$ cat config.mk
export PLATFORM = asap7
export DESIGN_NAME = banco_regs_param
export DESIGN_NICKNAME = d
export VERILOG_FILES = /design/src/rtl/banco_regs_pkg.sv /design/src/rtl/banco_regs_dump.sv /design/src/rtl/banco_regs_param.sv
export SDC_FILE = /design/constraint.sdc
export NUM_CORES = 1
export LEC_CHECK = 0
export BUFFER_PORTS_ARGS = -buffer_cell BUFx2_ASAP7_75t_R
export CAP_MARGIN = 5
export CORE_ASPECT_RATIO = 1.5
export CORE_MARGIN = 1
export CORE_UTILIZATION = 40
export CORNER = BC
export DETAILED_ROUTE_END_ITERATION = 10
export MAX_ROUTING_LAYER = M5
export RECOVER_POWER = 100
export SYNTH_ARGS = -nofsm -noshare
export SYNTH_HDL_FRONTEND = slang
export SYNTH_SLANG_ARGS = --single-unit
$ cat constraint.sdc
# times in ps, capacitances in fF
create_clock -name clk -period 180 [get_ports clk]
set_clock_uncertainty 20 [all_clocks]
set_input_delay 0 -clock clk [delete_from_list [all_inputs] [get_ports clk]]
set_output_delay 0 -clock clk [all_outputs]
set_load 2 [all_outputs]
$ cat src/rtl/banco_regs_pkg.sv
// Shared types and defaults for the parametrised register bank and its dump engine.
package banco_regs_pkg;

  typedef enum logic {
    IDLE = 1'b0,
    SEND = 1'b1
  } dump_state_t;

  localparam int DEF_DATA_W = 8;
  localparam int DEF_ADDR_W = 3;

  function automatic int depth(input int addr_w);
    return 1 << addr_w;
  endfunction

endpackage

$ cat src/rtl/banco_regs_dump.sv
// Serial dump engine: walks every index once, presenting (addr, data) beats on a
// valid/ready stream. The beat data is captured from the storage read port when the beat is loaded.
module banco_regs_dump
  import banco_regs_pkg::*;
#(
  parameter int DATA_W = DEF_DATA_W,
  parameter int ADDR_W = DEF_ADDR_W
) (
  input  logic              clk,
  input  logic              rst,
  input  logic              dump_start,
  input  logic              dump_ready,
  output logic              dump_valid,
  output logic [ADDR_W-1:0] dump_addr,
  output logic [DATA_W-1:0] dump_data,
  output logic              dump_last,
  output logic [ADDR_W-1:0] rd_addr,
  input  logic [DATA_W-1:0] rd_data,
  output dump_state_t       dump_state
);

  // Stream handshake: a beat transfers on a rising edge where dump_valid && dump_ready.
  // While valid is high and ready is low, dump_addr and dump_data hold their values.
  localparam logic [ADDR_W-1:0] LAST_IDX = ADDR_W'(depth(ADDR_W) - 1);

  dump_state_t state_q, state_d;
  logic        load, clear;

  assign dump_state = state_q;
  assign dump_last  = (dump_addr == LAST_IDX) && dump_valid;
  assign rd_addr    = (state_q == IDLE) ? '0 : dump_addr + ADDR_W'(1);

  always_comb begin
    state_d = state_q;
    load    = 1'b0;
    clear   = 1'b0;
    case (state_q)
      IDLE: begin
        if (dump_start) begin
          state_d = SEND;
          load    = 1'b1;
        end
      end
      SEND: begin
        if (dump_valid && dump_ready) begin
          if (dump_last) begin
            state_d = IDLE;
            clear   = 1'b1;
          end else begin
            load = 1'b1;
          end
        end
      end
      default: state_d = IDLE;
    endcase
  end

  always_ff @(posedge clk) begin
    if (rst) begin
      state_q    <= IDLE;
      dump_valid <= 1'b0;
      dump_addr  <= '0;
      dump_data  <= '0;
    end else begin
      state_q <= state_d;
      if (load) begin
        dump_valid <= 1'b1;
        dump_addr  <= rd_addr;
        dump_data  <= rd_data;
      end else if (clear) begin
        dump_valid <= 1'b0;
      end
    end
  end

endmodule

$ cat src/rtl/banco_regs_param.sv
// Parametrised register bank: two combinational read ports, one write port, serial dump.
// Define BANCO_REGS_BYPASS_EN for write-through forwarding on reads and dump capture.
module banco_regs_param
  import banco_regs_pkg::*;
#(
  parameter int DATA_W   = DEF_DATA_W,
  parameter int ADDR_W   = DEF_ADDR_W,
  parameter int ZERO_REG = 1
) (
  input  logic              clk,
  input  logic              rst,
  input  logic              we3,
  input  logic [ADDR_W-1:0] wa3,
  input  logic [DATA_W-1:0] wd3,
  input  logic [ADDR_W-1:0] ra1,
  input  logic [ADDR_W-1:0] ra2,
  output logic [DATA_W-1:0] rd1,
  output logic [DATA_W-1:0] rd2,
  input  logic              dump_start,
  output logic              dump_busy,
  output logic              dump_valid,
  input  logic              dump_ready,
  output logic [ADDR_W-1:0] dump_addr,
  output logic [DATA_W-1:0] dump_data,
  output logic              dump_last
);

  localparam int DEPTH = depth(ADDR_W);

  logic [DATA_W-1:0] regs [DEPTH];
  logic              wr_en;
  logic [ADDR_W-1:0] dump_rd_addr;
  logic [DATA_W-1:0] dump_rd_data;
  logic [DATA_W-1:0] s1, s2, sd;
  dump_state_t       dump_state;

  // Writes to index 0 are dropped when it is the hardwired zero register.
  assign wr_en = we3 && !((ZERO_REG != 0) && (wa3 == '0));

  always_ff @(posedge clk) begin
    if (rst) begin
      for (int i = 0; i < DEPTH; i++) regs[i] <= '0;
    end else if (wr_en) begin
      regs[wa3] <= wd3;
    end
  end

  assign s1 = ((ZERO_REG != 0) && (ra1 == '0)) ? '0 : regs[ra1];
  assign s2 = ((ZERO_REG != 0) && (ra2 == '0)) ? '0 : regs[ra2];
  assign sd = ((ZERO_REG != 0) && (dump_rd_addr == '0)) ? '0 : regs[dump_rd_addr];

`ifdef BANCO_REGS_BYPASS_EN
  assign rd1          = (wr_en && (ra1 == wa3)) ? wd3 : s1;
  assign rd2          = (wr_en && (ra2 == wa3)) ? wd3 : s2;
  assign dump_rd_data = (wr_en && (dump_rd_addr == wa3)) ? wd3 : sd;
`else
  assign rd1          = s1;
  assign rd2          = s2;
  assign dump_rd_data = sd;
`endif

  assign dump_busy = (dump_state == SEND);

  banco_regs_dump #(
    .DATA_W(DATA_W),
    .ADDR_W(ADDR_W)
  ) u_dump (
    .clk       (clk),
    .rst       (rst),
    .dump_start(dump_start),
    .dump_ready(dump_ready),
    .dump_valid(dump_valid),
    .dump_addr (dump_addr),
    .dump_data (dump_data),
    .dump_last (dump_last),
    .rd_addr   (dump_rd_addr),
    .rd_data   (dump_rd_data),
    .dump_state(dump_state)
  );

endmodule

==> impl_summary.log, run 1 <==
INFO  metric layout.nets = about 750
INFO  metric cp.required = between 150 and 200 ps
INFO  metric syn_area = around 67 sq um
INFO  metric placement.setup.worst_slack = -7.35 ps
INFO  metric routed_wire_length_per_instance = ~2.2 microns
INFO  metric area_delta_synth_final = 29.5%
INFO  metric core_region_area = ~160 sq um
INFO  metric worstSetupStartpointType = flop
INFO  metric end_kind = output pin
INFO  metric power_density_over_the_cells = roughly 18000 nW/um^2
INFO  metric setup-violations-final = 29
INFO  metric critical-path-max-stage-delay = roughly 50 ps
INFO  metric critical_path.cell_chain = NAND2x1, OA211x2, OR3x1, OA21x2, BUFx3
INFO  metric finalMaxSlewViolations = 0
INFO  metric nFillCells = approximately 930
INFO  metric result_of_the_run = finished with violations
INFO  metric period_share = 113%
INFO  metric place_congestion = 0.614
INFO  metric floorplan.initialDensity = about two fifths
INFO  metric first_pass_iters = 3
INFO  metric grt_overflow = 0
INFO  metric via_per_inst = slightly below 7
INFO  metric clock_network_fraction_of_design_power = roughly 40%
INFO  metric num_vias = a little under 6000
INFO  metric whs = around 0.84 ps
INFO  metric critPathSlowestCell = DFFHQNx1
INFO  metric mostFrequentLayoutCell = BUFx2
INFO  metric yosys.cell_types.count = 28
INFO  metric fin_util = a little over half
INFO  metric switching_share_of_total_power = 26.9%
INFO  metric tritoncts.num_buffers = 9
INFO  metric power.share.sequential = between 40% and 50%
INFO  metric wirelength = between 1500 and 2000 microns
INFO  metric ctsRootBufferMaster = BUFx4
INFO  metric syn_avg_cell_area = approximately 0.12 sq um
INFO  metric grt_first_pass_wirelength = between 2000 and 3000 microns
INFO  metric final.setup.tns = -464 ps
INFO  metric insertedDiodeCount = 0
INFO  metric power_report.internal_total = roughly 1.1 mW
INFO  metric worst-path-max-fanout = 4
INFO  metric violated_checks = negative setup slack
INFO  metric max-clock-path-buffers = 2
INFO  metric overall_power = 1.55 mW
INFO  metric dp.final_hpwl = 1280 microns
INFO  metric die-height = roughly 18 microns
INFO  metric insertion_delay = ~50 ps
INFO  metric place.detailed.instances = slightly above 700
INFO  metric die_outline_width = approximately 13 microns
INFO  metric rsz0062_at_grt = yes
INFO  metric finalHoldViolCount = 0
INFO  metric worst-path-buf-inv = 1
INFO  metric layout.cell_area.non_filler = between 80 and 90 sq um
INFO  metric vdd_ir_drop_max = just under 8 mV
INFO  metric first_global_vias = roughly 5500
INFO  metric hold_path.class = input port to flop
INFO  metric finish.cell_count_without_fillers = 846
INFO  metric final_layout_size_suffix_gt1_share = 53.6%
INFO  metric tritoncts_num_sinks = 69
INFO  metric dr.first_iter.drc_count = around 100
INFO  metric leakage = approximately 65 nW
INFO  metric critical_path_arrival = roughly 180 ps
INFO  metric synth-seq-area-share = 30.1%
INFO  metric cts_tree = done
INFO  metric yosys_register_bits = just under 70
INFO  metric slew_headroom = 76.7%
INFO  metric postRouteAntennaNets = 0
INFO  metric power_switching = 0.416 mW
INFO  metric die-area = roughly 220 sq um
INFO  metric netlist_instances = ~560
INFO  metric setup_slack = -23.8 ps
INFO  metric worst_slew_pin_slew = ~74 ps
INFO  metric post_synthesis_net_count = about 580
INFO  metric timing.final.crit_period = 204 ps
INFO  metric pin_count_of_the_biggest_net_entering_global_routing = between 60 and 70
INFO  metric timing.setup.critical_path_class = flop to output pin
INFO  metric max_cap_viol_count = 0
INFO  metric portBuffers = 51
INFO  metric clkSlewWorstSetupHoldPaths = roughly 19 ps
INFO  metric globalRouteTotalUtil = between 10% and 20%
INFO  metric post_dp_cell_area = 74.2 sq um
INFO  metric drc = 0
INFO  metric mostFrequentLayoutCells = BUFx2 (119), OA21x2 (69), INVx1 (61), AO21x1 (60), BUFx3 (58)
INFO  metric critPathTopFamily = flip-flops
INFO  metric pin_count = 52
INFO  metric yosysWarnings = 1
INFO  metric comb_power_share = between 20 and 25%
INFO  metric max_freq = roughly 4.9 GHz
INFO  metric htreeDepth = 3
INFO  metric std_cell_rows = 58
## power groups by stage
| stage | logic (mW) | registers [mW] | clock network [mW] |
|---|---|---|---|
| finish | 0.313 | 0.618 | 0.616 |
| detailed placement | 0.259 | 0.641 | 0 |
| floorplan | 0.193 | 0.638 | 0 |
| CTS | 0.309 | 0.619 | 0.616 |
| global route | 0.325 | 0.619 | 0.631 |
| global placement | 0.257 | 0.641 | 0 |
## logic make-up after synthesis
group	synth area share, %
compound gates	38.2
simple gates	20.9
buf+inv	10.6
flops	30.1
xor+xnor	0.240
## flip-flops by register name, indices dropped and copies added, names as in the netlist
name and cells:
regs 56, u_dump.dump_state 1, u_dump.dump_addr 3, u_dump.dump_valid 1
u_dump.dump_data 8
## tightest hold or removal path, delay by kind of cell
kind	cells	cell delay [ps]
AO/OA/AOI/OAI	1	18
buffers and inverters	5	63
## cells in the mapped netlist, drive strengths merged
| library cell | count | area, sq um |
|---|---|---|
| DFFHQN | 69 | 20.1 |
| OA21 | 69 | 7.04 |
| AO21 | 65 | 5.74 |
| INV | 63 | 2.80 |
| NAND2 | 52 | 4.55 |
| OA211 | 49 | 5.72 |
| BUF | 44 | 4.26 |
| OR3 | 37 | 3.24 |
| OAI21 | 33 | 3.85 |
| NOR3 | 16 | 2.57 |
| OR2 | 16 | 1.40 |
| AND2 | 10 | 0.875 |
| AO22 | 8 | 1.05 |
| AOI21 | 8 | 0.933 |
| OA22 | 8 | 1.17 |
| AND3 | 5 | 0.437 |
| NOR2 | 4 | 0.350 |
| OR4 | 2 | 0.204 |
| AND4 | 1 | 0.117 |
| AND5 | 1 | 0.117 |
| OR5 | 1 | 0.117 |
| XOR2 | 1 | 0.160 |
## area by class of cell
cell class / count / area, sq um / share of cell area [%]
multi-input combinational: 386 / 40.2 / 46.5
clock inverter: 3 / 0.306 / 0.354
sequential: 69 / 20.3 / 23.5
tap: 116 / 3.38 / 3.91
clock buffer: 13 / 2.35 / 2.71
timing repair buffer: 196 / 17.0 / 19.7
inverter: 63 / 2.92 / 3.37
## worst paths after layout
check	start	endpoint	slack [ps]	cells after the start
worst max-delay path	regs[7][0]	rd2[0]	-24	5
worst min-delay path	wd3[2]	regs[2][2]	0.8	6
worst min register to register	u_dump.dump_data[5]	u_dump.dump_data[5]	27	2
worst max register to register	u_dump.dump_addr[1]	u_dump.dump_data[1]	-13	7
## repair_timing
action | CTS | global route
endpoints found under the hold margin | 69 | 0
gates resized for setup | 62 | 9
setup buffers | 18 | 6
pin swaps | 16 | 15
hold buffers | 79 | 0
setup endpoints to repair | 29 | 30
gates cloned | 2 | 3
## layer usage
layer  track usage, %  routed length (microns)
M2               20.2                      658
M3               23.6                     1030
M4               1.92                      131
M5               2.73                       56
M6                  -                        0
M7                  -                        0
Power figures use the tool's default switching activity.
==> run 2: changes to the inputs <==
REMOVE_ABC_BUFFERS = 1   (was not set)
==> impl_summary.log, run 2 (synthesized netlist as in run 1, its figures left out) <==
INFO  metric result_of_the_run = finished with violations
INFO  metric max_cap_viol_count = 0
INFO  metric mostFrequentLayoutCells = BUFx2 (112), OA21x2 (69), BUFx3 (66), INVx1 (61), AO21x1 (61)
INFO  metric clkSlewWorstSetupHoldPaths = 18 ps
INFO  metric tritoncts_num_sinks = 69
INFO  metric grt_overflow = 0
INFO  metric first_pass_iters = 4
INFO  metric globalRouteTotalUtil = between 10% and 20%
INFO  metric slew_headroom = between 70% and 80%
INFO  metric finalMaxSlewViolations = 0
INFO  metric max_flop_register = regs
INFO  metric via_per_inst = about 6.9
INFO  metric first_global_vias = approximately 5400
INFO  metric critical_path_arrival = 181 ps
INFO  metric cp.required = about 160 ps
INFO  metric area_delta_synth_final = 27.1%
INFO  metric std_cell_rows = 58
INFO  metric power_switching = around 0.39 mW
INFO  metric timing.setup.critical_path_class = flop to output pin
INFO  metric postRouteAntennaNets = 0
INFO  metric timing.final.crit_period = 201 ps
INFO  metric max-clock-path-buffers = 2
INFO  metric drc = 0
INFO  metric core_region_area = between 150 and 200 sq um
INFO  metric cts_tree = done
INFO  metric power_report.internal_total = 0.954 mW
INFO  metric switching_share_of_total_power = between 20% and 30%
INFO  metric portBuffers = 51
INFO  metric floorplan.initialDensity = ~40%
INFO  metric pin_count_of_the_biggest_net_entering_global_routing = 29
INFO  metric dr.first_iter.drc_count = between 100 and 150
INFO  metric setup_slack = -21.0 ps
INFO  metric rsz0062_at_grt = yes
INFO  metric worst-path-max-fanout = 4
INFO  metric nFillCells = around 950
INFO  metric fin_util = between 50% and 60%
INFO  metric dp.final_hpwl = roughly 1300 microns
INFO  metric largest_register_ff_count = 56
INFO  metric worst_slew_pin_slew = around 82 ps
INFO  metric vdd_ir_drop_max = slightly above 7 mV
INFO  metric biggestRegsByFlops = regs: 56 flops, u_dump.dump_data: 8 flops, u_dump.dump_addr: 3 flops
INFO  metric insertion_delay = approximately 47 ps
INFO  metric final.setup.tns = -455 ps
INFO  metric wirelength = 1880 microns
INFO  metric final_layout_size_suffix_gt1_share = 53.4%
INFO  metric period_share = 112%
INFO  metric comb_power_share = between 20% and 30%
INFO  metric routed_wire_length_per_instance = approximately 2.2 microns
INFO  metric die-height = between 15 and 20 microns
INFO  metric violated_checks = negative setup slack
INFO  metric pin_count = 52
INFO  metric num_vias = approximately 6000
INFO  metric end_kind = output pin
INFO  metric mostFrequentLayoutCell = BUFx2
INFO  metric setup-violations-final = between 40 and 50
INFO  metric place_congestion = between 0.5 and 0.6
INFO  metric ctsRootBufferMaster = BUFx4
INFO  metric die_outline_width = between 10 and 15 microns
INFO  metric layout.nets = 744
INFO  metric tritoncts.num_buffers = 9
INFO  metric finalHoldViolCount = 0
INFO  metric die-area = between 200 and 250 sq um
INFO  metric power_density_over_the_cells = about 16000 nW/um^2
INFO  metric max_freq = 4.97 GHz
INFO  metric overall_power = about 1.3 mW
INFO  metric worstSetupStartpointType = flop
INFO  metric power.share.sequential = a little under half
INFO  metric grt_first_pass_wirelength = 2850 microns
INFO  metric htreeDepth = 3
INFO  metric hold_path.class = input port to flop
INFO  metric clock_network_fraction_of_design_power = a little under a third
INFO  metric insertedDiodeCount = 0
INFO  metric leakage = 63.1 nW
-- run 2: area by class of cell --
cell class                      instances  area, sq um  area share, %
Tap cell                              116         3.38           3.98
Clock buffer                           13         1.41           1.67
Timing Repair Buffer                  193         16.5           19.4
Sequential cell                        69         20.3           24.0
Clock inverter                          3        0.219          0.258
Inverter                               63         2.87           3.38
Multi-Input combinational cell        386         40.2           47.3
-- run 2: metal layers --
metal / GRT usage (%) / wire, microns
M2: 20.5 / 668
M3: 23.7 / 1060
M4: 1.40 / 99
M5: 2.51 / 49
M6: - / 0
M7: - / 0
-- run 2: stage by stage --
stage	area, sq um	setup slack, ps	hold slack [ps]	cells
2_1_floorplan	62.5	-70.2	-25.3	518
3_3_place_gp	74.5	-9.41	3.82	726
3_5_place_dp	74.5	-11.1	3.73	726
4_1_cts	84.8	-21.7	0.205	838
5_1_grt	84.9	-26.7	1.13	843
6_report	84.9	-21.0	0.824	843
-- run 2: repair_timing --
item / in CTS / in global routing
setup buffers: 27 / 5
cloned: 0 / 0
hold buffers: 69 / 1
pin swaps: 23 / 17
resized for setup: 46 / 12
setup endpoints to repair: 28 / 30
endpoints found under the hold margin: 69 / 2
-- run 2: worst max-delay path, cell delays in order (launching register included) --
cell and delay, ps:
DFFHQNx2 50, NAND2x1 7, OA211x2 27, OR3x1 21, OA21x2 14, BUFx3 14
-- run 2: path summary, 6_finish.rpt --
path | to | start | cells past startpoint | slack (ps)
worst max-delay path | rd1[0] | regs[5][0] | 5 | -21
worst min-delay path | regs[2][3] | wd3[3] | 6 | 0.8
worst max register to register | u_dump.dump_data[7] | u_dump.dump_addr[1] | 7 | -12
worst min register to register | u_dump.dump_data[0] | u_dump.dump_data[0] | 2 | 27
-- run 2: power by group through the flow --
stage               logic [mW]  registers, mW  clock network (mW)
global route             0.321          0.620               0.429
floorplan                0.148          0.639                   0
global placement         0.259          0.641                   0
detailed placement       0.261          0.641                   0
finish                   0.310          0.619               0.413
CTS                      0.307          0.619               0.413
==> run 3: changes to the inputs <==
CORE_UTILIZATION = 25   (was 40)
HOLD_SLACK_MARGIN = 12.0   (was not set)
==> impl_summary.log, run 3 (synthesized netlist as in run 1, its figures left out) <==
INFO  metric globalRouteTotalUtil = under 10%
INFO  metric cp.required = 160 ps
INFO  metric worst-path-max-fanout = 4
INFO  metric vdd_ir_drop_max = between 4 and 5 mV
INFO  metric die-area = 338 sq um
INFO  metric timing.setup.critical_path_class = flop to output pin
INFO  metric period_share = 113%
INFO  metric floorplan.initialDensity = 25.5%
INFO  metric overall_power = 1.56 mW
INFO  metric nFillCells = around 1300
INFO  metric end_kind = output pin
INFO  metric final_layout_size_suffix_gt1_share = roughly 56%
INFO  metric r2r_cells = 7
INFO  metric std_cell_rows = 73
INFO  metric leakage = between 60 and 70 nW
INFO  metric biggestRegsByFlops = regs: 56 flops, u_dump.dump_data: 8 flops, u_dump.dump_addr: 3 flops
INFO  metric clkSlewWorstSetupHoldPaths = roughly 18 ps
INFO  metric num_vias = slightly below 6000
INFO  metric worst_hold_path.endpoint = regs[6][2]
INFO  metric power_density_over_the_cells = about 17000 nW/um^2
INFO  metric first_global_vias = 5629
INFO  metric post_dp_cell_area = approximately 75 sq um
INFO  metric hold_path.class = input port to flop
INFO  metric timing.final.crit_period = 203 ps
INFO  metric setup-violations-final = 33
INFO  metric cts_tree = done
INFO  metric max_cap_viol_count = 0
INFO  metric critical-path-max-stage-delay = between 50 and 60 ps
INFO  metric portBuffers = between 50 and 60
INFO  metric area_delta_synth_final = 33.3%
INFO  metric violated_checks = negative setup slack
INFO  metric grt_overflow = 0
INFO  metric die-height = ~22 microns
INFO  metric largest_register_ff_count = 56
INFO  metric core_region_area = 262 sq um
INFO  metric mostFrequentLayoutCells = BUFx2 (141), BUFx3 (70), OA21x2 (69), INVx1 (61), AO21x1 (60)
INFO  metric worstSetupStartpointType = flop
INFO  metric final.setup.tns = -464 ps
INFO  metric slew_headroom = ~61%
INFO  metric rsz0062_at_grt = yes
INFO  metric tritoncts_num_sinks = 69
INFO  metric grt_first_pass_wirelength = about 3000 microns
INFO  metric finalHoldViolCount = 0
INFO  metric max_freq = around 4.9 GHz
INFO  metric first_pass_iters = 3
INFO  metric tritoncts.num_buffers = 9
INFO  metric finalMaxSlewViolations = 0
INFO  metric routed_wire_length_per_instance = ~2.2 microns
INFO  metric r2r_end = u_dump.dump_data[0]
INFO  metric place_congestion = a little over 0.6
INFO  metric critical_path_arrival = ~180 ps
INFO  metric mostFrequentLayoutCell = BUFx2
INFO  metric hold-path-cell-count = 7
INFO  metric insertion_delay = around 49 ps
INFO  metric r2r-start = u_dump.dump_addr[1]
INFO  metric result_of_the_run = finished with violations
INFO  metric setup_slack = -23.4 ps
INFO  metric critical_path.cell_chain = NAND2x1, OA211x2, OR3x1, OA21x2, BUFx3
INFO  metric pin_count_of_the_biggest_net_entering_global_routing = 31
INFO  metric via_per_inst = approximately 6.6
INFO  metric layout.nets = a little under 800
INFO  metric max_flop_register = regs
INFO  metric hold_path_startpoint = wd3[2]
INFO  metric dr.first_iter.drc_count = between 70 and 80
INFO  metric htreeDepth = 3
INFO  metric pin_count = 52
INFO  metric worst_slew_pin_slew = approximately 120 ps
INFO  metric ctsRootBufferMaster = BUFx4
INFO  metric reg2reg_setup_slack = -13 ps
INFO  metric dp.final_hpwl = roughly 1300 microns
INFO  metric sequential_cell_area = between 20 and 25 sq um
INFO  metric insertedDiodeCount = 0
INFO  metric wirelength = just under 2000 microns
INFO  metric drc = 0
INFO  metric placement.setup.worst_slack = -8.46 ps
INFO  metric die_outline_width = 15.3 microns
INFO  metric multi_input_comb_area = ~40 sq um
INFO  metric layout.cell_area.non_filler = just under 90 sq um
INFO  metric fin_util = between 30 and 40%
INFO  metric critPathSlowestCell = DFFHQNx2
INFO  metric postRouteAntennaNets = 0
INFO  metric max-clock-path-buffers = 2
==> run 3: worst max path at each step <==
stage                         from                   to  cells after the start
2_1_floorplan  u_dump.dump_addr[1]  u_dump.dump_data[0]                      5
3_3_place_gp   u_dump.dump_addr[1]  u_dump.dump_data[2]                      7
3_5_place_dp   u_dump.dump_addr[1]  u_dump.dump_data[7]                      7
4_1_cts                 regs[7][0]               rd2[0]                      5
5_1_grt                 regs[7][4]               rd2[4]                      5
6_report                regs[5][3]               rd2[3]                      5
==> run 3: through the flow <==
step                hold slack (ps)  cells
floorplan                     -25.3    518
global route                   13.4    907
CTS                            12.0    896
detailed placement             3.76    754
finish                         13.9    907
global placement               4.13    754
==> run 3: critical path: cells and delay by family, from the launching register on <==
family          cells  cell delay (ps)
flops               1               52
compound gates      2               41
simple gates        2               28
buf+inv             1               14
==> run 3: layout make-up <==
| class | instances | share of cell area, % |
|---|---|---|
| clock buffer | 14 | 2.80 |
| clock inverter | 2 | 0.164 |
| inverter | 63 | 3.18 |
| multi-input combinational | 386 | 44.9 |
| sequential | 69 | 22.9 |
| tap | 146 | 4.78 |
| timing repair buffer | 227 | 21.3 |
==> run 3: where the power goes <==
| part | total [mW] | internal [mW] | switching [mW] |
|---|---|---|---|
| combinational | 0.325 | 0.174 | 0.151 |
| sequential | 0.619 | 0.600 | 0.0195 |
| clock | 0.613 | 0.384 | 0.229 |
| total | 1.56 | 1.16 | 0.400 |
==> run 3: timing repair <==
action | in CTS | in global routing
gates resized for setup | 44 | 15
cloned | 3 | 0
hold buffers | 103 | 0
endpoints found under the hold margin | 69 | 0
pin swaps | 27 | 14
setup buffers | 20 | 11
endpoints found under the setup margin | 29 | 32
==> run 3: routing by layer <==
metal | GRT usage (%) | share of wire, % | wire length (microns) | vias up
M1 | - | - | - | 2345
M2 | 14.2 | 34 | 681 | 3295
M3 | 17.1 | 56 | 1100 | 262
M4 | 1.14 | 6.1 | 120 | 57
M5 | 2.26 | 3.7 | 73 | 0
M6 | - | 0 | 0 | 0
M7 | - | 0 | 0 | -
